<file path="config.mk">
export PLATFORM = asap7
export DESIGN_NAME = risc_spm_ctrl_p
export DESIGN_NICKNAME = d
export VERILOG_FILES = /design/src/rtl/risc_spm_ctrl_p.sv
export SDC_FILE = /design/constraint.sdc
export NUM_CORES = 1
export LEC_CHECK = 0
export ABC_CLOCK_PERIOD_IN_PS = 350
export BUFFER_PORTS_ARGS = -buffer_cell BUFx4_ASAP7_75t_R
export CORE_MARGIN = 3
export CORE_UTILIZATION = 45
export CORNER = BC
export CTS_CLUSTER_DIAMETER = 20
export CTS_CLUSTER_SIZE = 14
export DETAILED_ROUTE_END_ITERATION = 10
export GPL_ROUTABILITY_DRIVEN = 0
export PLACE_DENSITY = 0.74
export RECOVER_POWER = 100
export SYNTH_ARGS = -nofsm -noshare
export SYNTH_HDL_FRONTEND = slang
export SYNTH_SLANG_ARGS = --single-unit
</file>
<file path="constraint.sdc">
# times in ps, capacitances in fF
create_clock -name clk -period 350 [get_ports clk]
set_input_delay 52.5 -clock clk [delete_from_list [all_inputs] [get_ports clk]]
set_output_delay 52.5 -clock clk [all_outputs]
set_load 2 [all_outputs]
</file>
<file path="src/rtl/risc_spm_ctrl_p.sv">
`default_nettype none
// ============================================================================
//  Module   : risc_spm_ctrl_p
//  Purpose  : Parametrised multi-cycle fetch/decode/execute controller for the
//             RISC stored-program machine datapath, with OR/XOR/BRNZ opcodes,
//             not-taken branch skip, sticky illegal-opcode flag and
//             single-step / halt-resume control.
//  Revision : 1.0  initial release
// ============================================================================
module risc_spm_ctrl_p #(
    parameter int WORD_W = 8,
    parameter int REG_AW = 2
) (
    input  logic                   clk,
    input  logic                   rst,
    input  logic [WORD_W-1:0]      instruction,
    input  logic                   Zflag,
    input  logic                   step_mode,
    input  logic                   resume,
    output logic [(1<<REG_AW)-1:0] Load_R,
    output logic                   Load_PC,
    output logic                   Inc_PC,
    output logic                   Load_IR,
    output logic                   Load_Add_R,
    output logic                   Load_Reg_Y,
    output logic                   Load_Reg_Z,
    output logic                   write,
    output logic [REG_AW:0]        Sel_Bus_1_Mux,
    output logic [1:0]             Sel_Bus_2_Mux,
    output logic                   halted,
    output logic                   err
);

    localparam int             NREG      = 1 << REG_AW;
    localparam logic [REG_AW:0] C_SEL1_PC = (REG_AW+1)'(NREG);

    localparam logic [1:0] C_SEL2_ALU  = 2'd0;
    localparam logic [1:0] C_SEL2_BUS1 = 2'd1;
    localparam logic [1:0] C_SEL2_MEM  = 2'd2;

    localparam logic [3:0] C_OP_NOP  = 4'h0;
    localparam logic [3:0] C_OP_ADD  = 4'h1;
    localparam logic [3:0] C_OP_SUB  = 4'h2;
    localparam logic [3:0] C_OP_AND  = 4'h3;
    localparam logic [3:0] C_OP_NOT  = 4'h4;
    localparam logic [3:0] C_OP_RD   = 4'h5;
    localparam logic [3:0] C_OP_WR   = 4'h6;
    localparam logic [3:0] C_OP_BR   = 4'h7;
    localparam logic [3:0] C_OP_BRZ  = 4'h8;
    localparam logic [3:0] C_OP_OR   = 4'h9;
    localparam logic [3:0] C_OP_XOR  = 4'hA;
    localparam logic [3:0] C_OP_BRNZ = 4'hB;
    localparam logic [3:0] C_OP_HALT = 4'hF;

    typedef enum logic [3:0] {
        S_IDLE = 4'd0,
        S_FET1 = 4'd1,
        S_FET2 = 4'd2,
        S_DEC  = 4'd3,
        S_EXE  = 4'd4,
        S_RD1  = 4'd5,
        S_RD2  = 4'd6,
        S_WR1  = 4'd7,
        S_WR2  = 4'd8,
        S_BR1  = 4'd9,
        S_BR2  = 4'd10,
        S_HALT = 4'd11
    } state_t;

    state_t state_q, state_d;
    logic   err_q, err_d;

    logic [3:0]        w_opcode;
    logic [REG_AW-1:0] w_dst;
    logic [REG_AW-1:0] w_src;
    logic              w_taken;
    state_t            w_end_state;

    assign w_opcode    = instruction[WORD_W-1 -: 4];
    assign w_dst       = instruction[2*REG_AW-1 -: REG_AW];
    assign w_src       = instruction[REG_AW-1:0];
    // Conditional branches: BRZ on Z set, BRNZ on Z clear.
    assign w_taken     = ((w_opcode == C_OP_BRZ)  &&  Zflag) ||
                         ((w_opcode == C_OP_BRNZ) && !Zflag);
    // Where every instruction goes once it completes.
    assign w_end_state = step_mode ? S_HALT : S_FET1;
    assign err         = err_q;

    // State and sticky error register; reset forces IDLE immediately.
    always_ff @(posedge clk or negedge rst) begin
        if (!rst) begin
            state_q <= S_IDLE;
            err_q   <= 1'b0;
        end else begin
            state_q <= state_d;
            err_q   <= err_d;
        end
    end

    // Next-state and datapath strobes, decoded from state, opcode and Zflag.
    always_comb begin
        state_d       = state_q;
        err_d         = err_q;
        Load_R        = '0;
        Load_PC       = 1'b0;
        Inc_PC        = 1'b0;
        Load_IR       = 1'b0;
        Load_Add_R    = 1'b0;
        Load_Reg_Y    = 1'b0;
        Load_Reg_Z    = 1'b0;
        write         = 1'b0;
        Sel_Bus_1_Mux = '0;
        Sel_Bus_2_Mux = C_SEL2_ALU;
        halted        = 1'b0;
        case (state_q)
            S_IDLE: state_d = S_FET1;
            S_FET1: begin
                Sel_Bus_1_Mux = C_SEL1_PC;
                Sel_Bus_2_Mux = C_SEL2_BUS1;
                Load_Add_R    = 1'b1;
                state_d       = S_FET2;
            end
            S_FET2: begin
                Sel_Bus_2_Mux = C_SEL2_MEM;
                Load_IR       = 1'b1;
                Inc_PC        = 1'b1;
                state_d       = S_DEC;
            end
            S_DEC: begin
                case (w_opcode)
                    C_OP_NOP: state_d = w_end_state;
                    C_OP_ADD, C_OP_SUB, C_OP_AND, C_OP_OR, C_OP_XOR: begin
                        Sel_Bus_1_Mux = {1'b0, w_src};
                        Sel_Bus_2_Mux = C_SEL2_BUS1;
                        Load_Reg_Y    = 1'b1;
                        state_d       = S_EXE;
                    end
                    C_OP_NOT: begin
                        Sel_Bus_1_Mux = {1'b0, w_src};
                        Sel_Bus_2_Mux = C_SEL2_ALU;
                        Load_Reg_Z    = 1'b1;
                        Load_R[w_dst] = 1'b1;
                        state_d       = w_end_state;
                    end
                    C_OP_RD, C_OP_WR, C_OP_BR: begin
                        Sel_Bus_1_Mux = C_SEL1_PC;
                        Sel_Bus_2_Mux = C_SEL2_BUS1;
                        Load_Add_R    = 1'b1;
                        state_d       = (w_opcode == C_OP_RD) ? S_RD1 :
                                        (w_opcode == C_OP_WR) ? S_WR1 : S_BR1;
                    end
                    C_OP_BRZ, C_OP_BRNZ: begin
                        if (w_taken) begin
                            Sel_Bus_1_Mux = C_SEL1_PC;
                            Sel_Bus_2_Mux = C_SEL2_BUS1;
                            Load_Add_R    = 1'b1;
                            state_d       = S_BR1;
                        end else begin
                            // Step the PC over the unused target address word.
                            Inc_PC  = 1'b1;
                            state_d = w_end_state;
                        end
                    end
                    C_OP_HALT: state_d = S_HALT;
                    default: begin
                        err_d   = 1'b1;
                        state_d = S_HALT;
                    end
                endcase
            end
            S_EXE: begin
                Sel_Bus_1_Mux = {1'b0, w_dst};
                Sel_Bus_2_Mux = C_SEL2_ALU;
                Load_Reg_Z    = 1'b1;
                Load_R[w_dst] = 1'b1;
                state_d       = w_end_state;
            end
            S_RD1, S_WR1: begin
                Sel_Bus_2_Mux = C_SEL2_MEM;
                Load_Add_R    = 1'b1;
                Inc_PC        = 1'b1;
                state_d       = (state_q == S_RD1) ? S_RD2 : S_WR2;
            end
            S_RD2: begin
                Sel_Bus_2_Mux = C_SEL2_MEM;
                Load_R[w_dst] = 1'b1;
                state_d       = w_end_state;
            end
            S_WR2: begin
                Sel_Bus_1_Mux = {1'b0, w_src};
                write         = 1'b1;
                state_d       = w_end_state;
            end
            S_BR1: begin
                Sel_Bus_2_Mux = C_SEL2_MEM;
                Load_Add_R    = 1'b1;
                state_d       = S_BR2;
            end
            S_BR2: begin
                Sel_Bus_2_Mux = C_SEL2_MEM;
                Load_PC       = 1'b1;
                state_d       = w_end_state;
            end
            S_HALT: begin
                halted = 1'b1;
                // An illegal opcode can only be cleared by reset.
                if (resume && !err_q) state_d = S_FET1;
            end
            default: state_d = S_IDLE;
        endcase
    end

endmodule
`default_nettype wire
</file>
==> qor.csv, run 1 <==
stage;metric;value;unit
run_status;run status;finished clean;
floorplan;core area;22.06;sq um
place;hpwl dp;262.5;um
logic_synthesis;largest area contributor in the netlist;DFFASRHQNx1;
global_routing;GR Util All Layers;2.998;%
critical_path;CP Class;flip-flop to primary output;
logic_synthesis;top cells by area, synth;DFFASRHQNx1, AND3x1, AO21x1, AND2x2, AO32x1;
critical_path;Crit Path Max Fanout;11;
clock_network;CTS tree;done;
routing;drt drc;0;
power;Overall Power;0.3043;mW
critical_path;CP most frequent cell;AND2x2;
cells_and_area;fill count;132;
routing;DR WL/cell;1.840;um
logic_synthesis;Yosys top cell area share;17.91;%
clock_network;Max H-tree Level;1;
critical_path;critical path endpoint category;primary output;
logic_synthesis;syn avg cell area;0.1091;sq um
critical_path;Worst EP arrival;224;ps
timing;Slew Limit Fails;0;
clock_network;Clock Sinks;5;
clock_network;Clock Path Buffers;2;
clock_network;root buf cell;BUFx2;
cells_and_area;Finished Core Util;64.71;%
routing;vias per cell;6.383;
critical_path;CP Buf/Inv Count;2;
floorplan;Die W;10.85;um
timing;skew final;1.032;ps
global_routing;total congestion overflow;0;
power;Worst VDD drop;6.342;mV
logic_synthesis;Yosys reg bits;5;
critical_path;Worst path max stage delay;63;ps
critical_path;Critical Path RT;298;ps
clock_network;Clock Pin Slew Worst Setup and Hold Paths;9;ps
critical_path;Top delay family on crit path;flip-flops;
timing;endpoints failing setup;0;
clock_network;cts-stage hold buffer count;0;
timing;Slew HR;78.41;%
cells_and_area;Area Overhead vs Synth;34.85;%
power;LEAKAGE;8.747;nW
timing;TNS Setup;0;ps
timing;fin crit share;79.14;%
timing;Fin. Hold Viols;0;
cells_and_area;Layout Nets;142;
floorplan;IO Pins;31;
clock_network;Resized cells post-CTS;0;
clock_network;Skew-Pair Late Insertion Delay;26;ps
timing;Slew @ Worst Pin;69.09;ps
timing;fmax;3.610;GHz
cells_and_area;# diodes;0;
routing;1st-iter DRT viols;32;
global_routing;vias in the first global route;942;
place;number of port buffers;30;
clock_network;Setup Buffers After CTS;0;
floorplan;die area;117.7;sq um
floorplan;Initial Util;47.98;%
critical_path;Worst setup SP type;flip-flop;
routing;DR vias;1034;
job;total of max-cap violations;0;
routing;DRT Pass-1 Iters;3;
worst_hold_path;Hold Path Class;input pin to asynchronous set/reset pin;
logic_synthesis;Mapped Area;10.59;sq um
timing;post-layout min period;277.0;ps
floorplan;row count;17;
clock_network;total CTS buffers;3;
global_routing;global-route wire length before repair;457;um
critical_path;Critical-path top delay cell;DFFASRHQNx1;
logic_synthesis;Netlist cell types;28;
global_routing;largest net degree at the start of global routing;13;
critical_path;critical path cell sequence;INVx1 > AND2x2 > AND2x2 > AO21x1 > AO22x2 > BUFx4;
logic_synthesis;register area share after synthesis;17.91;%
power;PwrDens;21320;mW/mm^2
routing;WL final;298;um
routing;Detail Route Antenna Nets;0;
logic_synthesis;synth warn;1;
timing;RSZ-0062 raised after global routing;false;
floorplan;Die H;10.85;um
logic_synthesis;Cells after Synth;97;
cells_and_area;share of cells above drive strength 1;48.44;%
==> logic make-up after synthesis <==
family | count (synthesis) | share of synthesized area [%]
simple gates | 37 | 32.23
compound gates | 34 | 35.40
buf+inv | 19 | 12.53
flops | 5 | 17.91
xor+xnor | 1 | 1.515
other cells | 1 | 0.4132
==> per-stage QoR <==
stage	setup slack (ps)	instance area (sq um)	hold WS, ps	std cells
final	73.02	14.27	23.08	162
after global routing	66.91	14.27	22.06	162
after CTS	74.71	14.36	22.75	162
after detailed placement	101.7	14.07	52.83	158
after global placement	102.0	14.07	52.37	158
after floorplan	132.7	10.76	35.60	101
==> final cells by class <==
class | instances | area, sq um | share of cell area [%]
multi-input combinational | 72 | 7.261 | 50.87
timing repair buffer | 31 | 3.135 | 21.96
inverter | 11 | 0.4811 | 3.371
tie | 5 | 0.2187 | 1.532
tap | 34 | 0.9914 | 6.946
sequential | 5 | 1.895 | 13.28
clock buffer | 4 | 0.2916 | 2.043
==> power by group <==
part / switching (mW) / internal, mW / leakage [nW] / total (mW)
Clock: 0.00886 / 0.0149 / 0.174 / 0.0238
Combinational: 0.0913 / 0.126 / 7.99 / 0.218
Sequential: 0.0255 / 0.0372 / 0.583 / 0.0627
Total: 0.126 / 0.179 / 8.75 / 0.304
==> sequential cells by signal (all words and copies together) (netlist names) <==
register and count:
state_q 4, err 1
==> cells in the mapped netlist <==
library cell / n
AND2x2: 10
AND2x4: 1
AND3x1: 13
AND4x1: 1
AND4x2: 1
AO21x1: 12
AO221x1: 2
AO221x2: 1
AO22x1: 1
AO22x2: 2
AO32x1: 6
AOI21x1: 1
BUFx2: 3
BUFx3: 2
BUFx6f: 3
DFFASRHQNx1: 5
INVx1: 10
INVx2: 1
NAND2x1: 5
NOR2x1: 1
NOR2x2: 1
OA211x2: 6
OA21x2: 3
OR2x2: 2
OR3x1: 1
OR4x1: 1
TIEHIx1: 1
XOR2x2: 1
==> path summary, 6_finish.rpt <==
check                           slack (ps)  cells after the start               end            from
worst min register to register          53                      2               err             err
worst max register to register         153                      5        state_q[2]      state_q[0]
max in group asynchronous              316                      1        state_q[0]             rst
min in group clk                        53                      3        state_q[2]  instruction[6]
worst max-delay path                    73                      6  Sel_Bus_1_Mux[0]      state_q[0]
worst min-delay path                    23                      1        state_q[3]             rst
==> layer usage <==
layer,global-route usage (%),wire length [um],up-vias
M6,0,0,0
M7,0,0,-
M1,-,-,408
M3,5.426,132,77
M5,2.367,31,0
M4,1.884,38,23
M2,5.168,95,526
==> cell usage in the layout, fill, tap and decap left out <==
master	n
AO32x1	6
BUFx2	5
AOI21x1	1
TIEHIx1	5
AO221x2	1
OR2x2	2
OR3x1	1
DFFASRHQNx1	5
BUFx4	30
AND4x2	1
AO221x1	2
AND4x1	1
AND2x4	1
XOR2x2	1
NAND2x1	5
AO22x2	2
AND2x2	10
OR4x1	1
INVx1	11
AO22x1	1
OA21x2	3
OA211x2	6
AO21x1	12
NOR2x1	2
AND3x1	13
Note: power is estimated with default switching activity, not from simulation.
==> run 2, diff against run 1 <==
--- a/config.mk
+++ b/config.mk
@@ -5,7 +5,7 @@
 export SDC_FILE = /design/constraint.sdc
 export NUM_CORES = 1
 export LEC_CHECK = 0
-export ABC_CLOCK_PERIOD_IN_PS = 350
+export ABC_CLOCK_PERIOD_IN_PS = 280
 export BUFFER_PORTS_ARGS = -buffer_cell BUFx4_ASAP7_75t_R
 export CORE_MARGIN = 3
 export CORE_UTILIZATION = 45
==> constraint.sdc (replaced) <==
# times in ps, capacitances in fF
create_clock -name clk -period 280 [get_ports clk]
set_input_delay 42 -clock clk [delete_from_list [all_inputs] [get_ports clk]]
set_output_delay 42 -clock clk [all_outputs]
set_load 2 [all_outputs]
==> qor.csv, run 2 (synthesis results as in run 1) <==
stage;metric;value;unit
critical_path;critical path depth;6;
critical_path;Critical Path End;Sel_Bus_1_Mux[1];
clock_network;CTS tree;done;
critical_path;CP Launch Point;state_q[1];
timing;skew final;1.454;ps
floorplan;Die H;10.85;um
critical_path;Worst setup SP type;flip-flop;
clock_network;Clock Path Buffers;2;
cells_and_area;share of cells above drive strength 1;48.84;%
global_routing;global-route wire length before repair;485;um
timing;Hold Worst Slack;11.11;ps
critical_path;reg2reg end;state_q[2];
routing;WL final;315;um
timing;fmax;3.824;GHz
floorplan;core area;22.06;sq um
timing;post-layout min period;261.5;ps
critical_path;r2r startpoint;state_q[1];
routing;1st-iter DRT viols;35;
timing;Slew @ Worst Pin;67.09;ps
global_routing;vias in the first global route;953;
critical_path;CP most frequent cell;AND2x2;
critical_path;critical path endpoint category;primary output;
critical_path;Critical-path top delay cell;DFFASRHQNx1;
worst_hold_path;Hold Path Class;input pin to asynchronous set/reset pin;
power;LEAKAGE;8.926;nW
cells_and_area;# diodes;0;
cells_and_area;Largest Register;state_q;
clock_network;Setup Buffers After CTS;0;
timing;RSZ-0062 raised after global routing;false;
timing;Slew Limit Fails;0;
critical_path;CP Buf/Inv Count;2;
clock_network;Skew-Pair Late Insertion Delay;27;ps
timing;Fin. Hold Viols;0;
power;P_sw;0.1596;mW
cells_and_area;commonest non-fill, non-tap cells in the layout;BUFx4, AND3x1, AO21x1;
clock_network;total CTS buffers;3;
clock_network;Clock Pin Slew Worst Setup and Hold Paths;11;ps
cells_and_area;Area Overhead vs Synth;36.78;%
routing;DR vias;1057;
floorplan;die area;117.7;sq um
critical_path;Worst path max stage delay;64;ps
power;PwrDens;27860;mW/mm^2
job;total of max-cap violations;0;
clock_network;cts-stage hold buffer count;0;
critical_path;critical path cell sequence;INVx1 > AND2x2 > AND2x2 > AO21x1 > AO22x2 > BUFx4;
routing;DRT Pass-1 Iters;3;
critical_path;Critical Path RT;238;ps
critical_path;Crit Path Max Fanout;10;
timing;TNS Setup;0;ps
power;logic gate share of total power;70.7;%
critical_path;Top delay family on crit path;flip-flops;
power;switching power share of the total;39.57;%
global_routing;GR Util All Layers;3.191;%
routing;drt drc;0;
routing;vias per cell;6.485;
global_routing;total congestion overflow;0;
timing;Slew HR;79.03;%
floorplan;IO Pins;31;
power;Int Pwr;0.2438;mW
place;hpwl dp;269.6;um
floorplan;row count;17;
routing;Detail Route Antenna Nets;0;
floorplan;Die W;10.85;um
clock_network;Resized cells post-CTS;0;
clock_network;Clock Sinks;5;
power;clock power share;12.8;%
run_status;run status;finished clean;
critical_path;CP Class;flip-flop to primary output;
power;Worst VDD drop;9.111;mV
critical_path;Worst EP arrival;219;ps
clock_network;root buf cell;BUFx2;
critical_path;worst-case reg-to-reg path depth;5;
cells_and_area;Layout Nets;143;
floorplan;Initial Util;47.98;%
timing;endpoints failing setup;0;
critical_path;r2r setup slk;91;ps
cells_and_area;fill count;139;
power;Flop pwr share;16.5;%
routing;DR WL/cell;1.933;um
cells_and_area;max FFs per register;4;
place;number of port buffers;30;
global_routing;largest net degree at the start of global routing;17;
clock_network;Max H-tree Level;1;
cells_and_area;commonest non-fill, non-tap cell in the layout;BUFx4;
timing;fin crit share;93.39;%
run 2: cell types whose count changed in the layout (fill, tap and decap cells not counted), sizes merged:
cell	previous run	this run
BUF	35	36
run 2: power groups by stage:
stage	clock network, mW	logic, mW	registers, mW
6_report	0.0516	0.285	0.0667
5_1_grt	0.0534	0.299	0.0678
4_1_cts	0.0515	0.293	0.0675
3_5_place_dp	0	0.292	0.0680
3_3_place_gp	0	0.291	0.0684
2_1_floorplan	0	0.226	0.0539
run 2: worst min-delay path by stage:
stage | to | cells after the start | from
5_1_grt | state_q[2] | 1 | rst
3_3_place_gp | err | 1 | rst
3_5_place_dp | state_q[2] | 1 | rst
4_1_cts | state_q[2] | 1 | rst
2_1_floorplan | err | 0 | rst
6_report | state_q[2] | 1 | rst
run 2: per-stage QoR:
stage / power [mW] / cell area (sq um) / cells / utilization, % / setup slack (ps)
final: 0.4034 / 14.48 / 163 / 65.63 / 18.52
after global routing: 0.4197 / 14.48 / 163 / 65.63 / 13.81
after CTS: 0.4115 / 14.61 / 163 / 66.23 / 26.65
after detailed placement: 0.3602 / 14.16 / 159 / 64.18 / 51.93
after global placement: 0.3591 / 14.16 / 159 / 64.18 / 54.19
after floorplan: 0.2804 / 10.76 / 101 / - / 83.68
run 2: area by class of cell:
class	count	area [sq um]	share of cell area (%)
inverters	11	0.4811	3.323
clock buffers	4	0.4520	3.122
multi-input cells	72	7.203	49.75
tie cells	5	0.2187	1.511
well taps	34	0.9914	6.848
flip-flops and latches	5	1.895	13.09
repair buffers	32	3.237	22.36
run 2: layer usage:
metal  up-vias  GRT usage [%]  wire, um
M7           -              0         0
M6           0              0         0
M5           0          2.233        29
M4          20          1.785        42
M3          77          6.527       154
M2         550          5.082        89
M1         410              -         -
==> run 3, diff against run 2 <==
--- a/config.mk
+++ b/config.mk
@@ -16,6 +16,7 @@
 export GPL_ROUTABILITY_DRIVEN = 0
 export PLACE_DENSITY = 0.74
 export RECOVER_POWER = 100
+export REMOVE_ABC_BUFFERS = 1
 export SYNTH_ARGS = -nofsm -noshare
 export SYNTH_HDL_FRONTEND = slang
 export SYNTH_SLANG_ARGS = --single-unit
==> qor.csv, run 3 (synthesis results as in run 1) <==
stage;metric;value;unit
run_status;run status;finished clean;
routing;DRT Pass-1 Iters;2;
floorplan;Die W;10.85;um
clock_network;Setup Buffers After CTS;0;
timing;post-layout min period;258.6;ps
timing;Fin. Hold Viols;0;
critical_path;r2r setup slk;91;ps
global_routing;grt M3 use;5.801;%
cells_and_area;Non-Filler Instances;163;
clock_network;CTS tree;done;
cells_and_area;fill count;144;
critical_path;Critical Path RT;238;ps
clock_network;Resized cells post-CTS;0;
floorplan;die area;117.7;sq um
timing;endpoints failing setup;0;
cells_and_area;commonest non-fill, non-tap cells in the layout;BUFx4, AND3x1, AO21x1;
floorplan;IO Pins;31;
routing;Detail Route Antenna Nets;0;
cells_and_area;Area Overhead vs Synth;35.13;%
cells_and_area;commonest non-fill, non-tap cell in the layout;BUFx4;
floorplan;Die H;10.85;um
global_routing;global-route wire length before repair;481;um
clock_network;total CTS buffers;3;
critical_path;CP Class;flip-flop to primary output;
cells_and_area;Layout Nets;143;
critical_path;critical path endpoint category;primary output;
job;total of max-cap violations;0;
floorplan;Initial Util;47.98;%
cells_and_area;share of cells above drive strength 1;48.84;%
clock_network;root buf cell;BUFx2;
critical_path;worst-case reg-to-reg path depth;5;
clock_network;cts-stage hold buffer count;0;
timing;Hold Worst Slack;12.65;ps
timing;fin crit share;92.36;%
timing;Slew HR;79.05;%
place;hpwl dp;268.5;um
global_routing;GR Util All Layers;3.054;%
power;LEAKAGE;8.710;nW
routing;DR vias;1052;
critical_path;Worst EP arrival;217;ps
place;Place WS;53.38;ps
critical_path;Worst path max stage delay;62;ps
timing;skew final;0.9078;ps
routing;1st-iter DRT viols;26;
critical_path;Critical-path top delay cell;DFFASRHQNx1;
clock_network;Clock Pin Slew Worst Setup and Hold Paths;9;ps
place;placed cells;159;
floorplan;row count;17;
critical_path;Crit Path Max Fanout;10;
floorplan;core area;22.06;sq um
routing;drt drc;0;
critical_path;Worst setup SP type;flip-flop;
global_routing;layer with the highest usage;M3;
power;Worst VDD drop;9.144;mV
worst_hold_path;Hold Path Class;input pin to asynchronous set/reset pin;
place;number of port buffers;30;
timing;final worst slack;21.39;ps
clock_network;Clock Sinks;5;
cells_and_area;Largest Register;state_q;
timing;Slew @ Worst Pin;67.06;ps
cells_and_area;max FFs per register;4;
clock_network;Max H-tree Level;1;
clock_network;Clock Path Buffers;2;
clock_network;Skew-Pair Late Insertion Delay;26;ps
timing;RSZ-0062 raised after global routing;false;
power;PwrDens;26650;mW/mm^2
timing;fmax;3.867;GHz
critical_path;critical path cell sequence;INVx1 > AND2x2 > AND2x2 > AO21x1 > AO22x2 > BUFx4;
routing;vias per cell;6.454;
global_routing;GRT M2 Usage;5.647;%
global_routing;M4 Use GR;1.818;%
timing;TNS Setup;0;ps
critical_path;reg2reg end;state_q[2];
critical_path;CP most frequent cell;AND2x2;
global_routing;largest net degree at the start of global routing;13;
power;Overall Power;0.3812;mW
global_routing;vias in the first global route;932;
critical_path;r2r startpoint;state_q[1];
timing;Slew Limit Fails;0;
global_routing;total congestion overflow;0;
routing;DR WL/cell;1.871;um
cells_and_area;# diodes;0;
routing;WL final;305;um
==> run 3: worst max-delay path by stage <==
stage,slack (ps),cells after the start,start,end
detailed placement,53,7,instruction[4],Sel_Bus_1_Mux[1]
floorplan,74,5,state_q[0],Sel_Bus_1_Mux[0]
finish,21,6,state_q[1],Sel_Bus_1_Mux[1]
CTS,28,5,state_q[2],Load_R[0]
global route,15,6,state_q[1],Sel_Bus_1_Mux[1]
global placement,54,7,instruction[4],Sel_Bus_1_Mux[1]
==> run 3: stage by stage <==
step	area [sq um]	util, %
2_1_floorplan	9.929	-
3_3_place_gp	14.16	64.18
3_5_place_dp	14.16	64.18
4_1_cts	14.45	65.50
5_1_grt	14.30	64.84
6_report	14.30	64.84
==> run 3: final cells by class <==
cell class              count  area [sq um]  share of cell area [%]
well taps                  34        0.9914                   6.932
multi-input cells          72         7.203                   50.36
tie cells                   5        0.2187                   1.529
clock buffers               4        0.2916                   2.039
inverters                  11        0.4811                   3.364
repair buffers             32         3.222                   22.53
flip-flops and latches      5         1.895                   13.25
==> run 3: per-layer routing <==
metal / vias to the layer above / wire (um) / part of all wire (%)
M7: - / 0 / 0
M6: 0 / 0 / 0
M5: 0 / 24 / 7.9
M4: 17 / 42 / 14
M3: 82 / 139 / 46
M2: 543 / 99 / 32
M1: 410 / - / -
==> run 3: worst max-delay path: cells and delay by family, from the launching register on <==
family	cells	cell delay [ps]
DFF	1	62
and+or+nand+nor	2	49
buffers and inverters	2	39
AOI/OAI and AO/OA	2	38
==> run 3: where the power goes <==
part           leakage (nW)  switching (mW)  internal, mW
Combinational          7.95           0.121         0.158
Sequential            0.583          0.0253        0.0464
Clock                 0.174          0.0111        0.0187
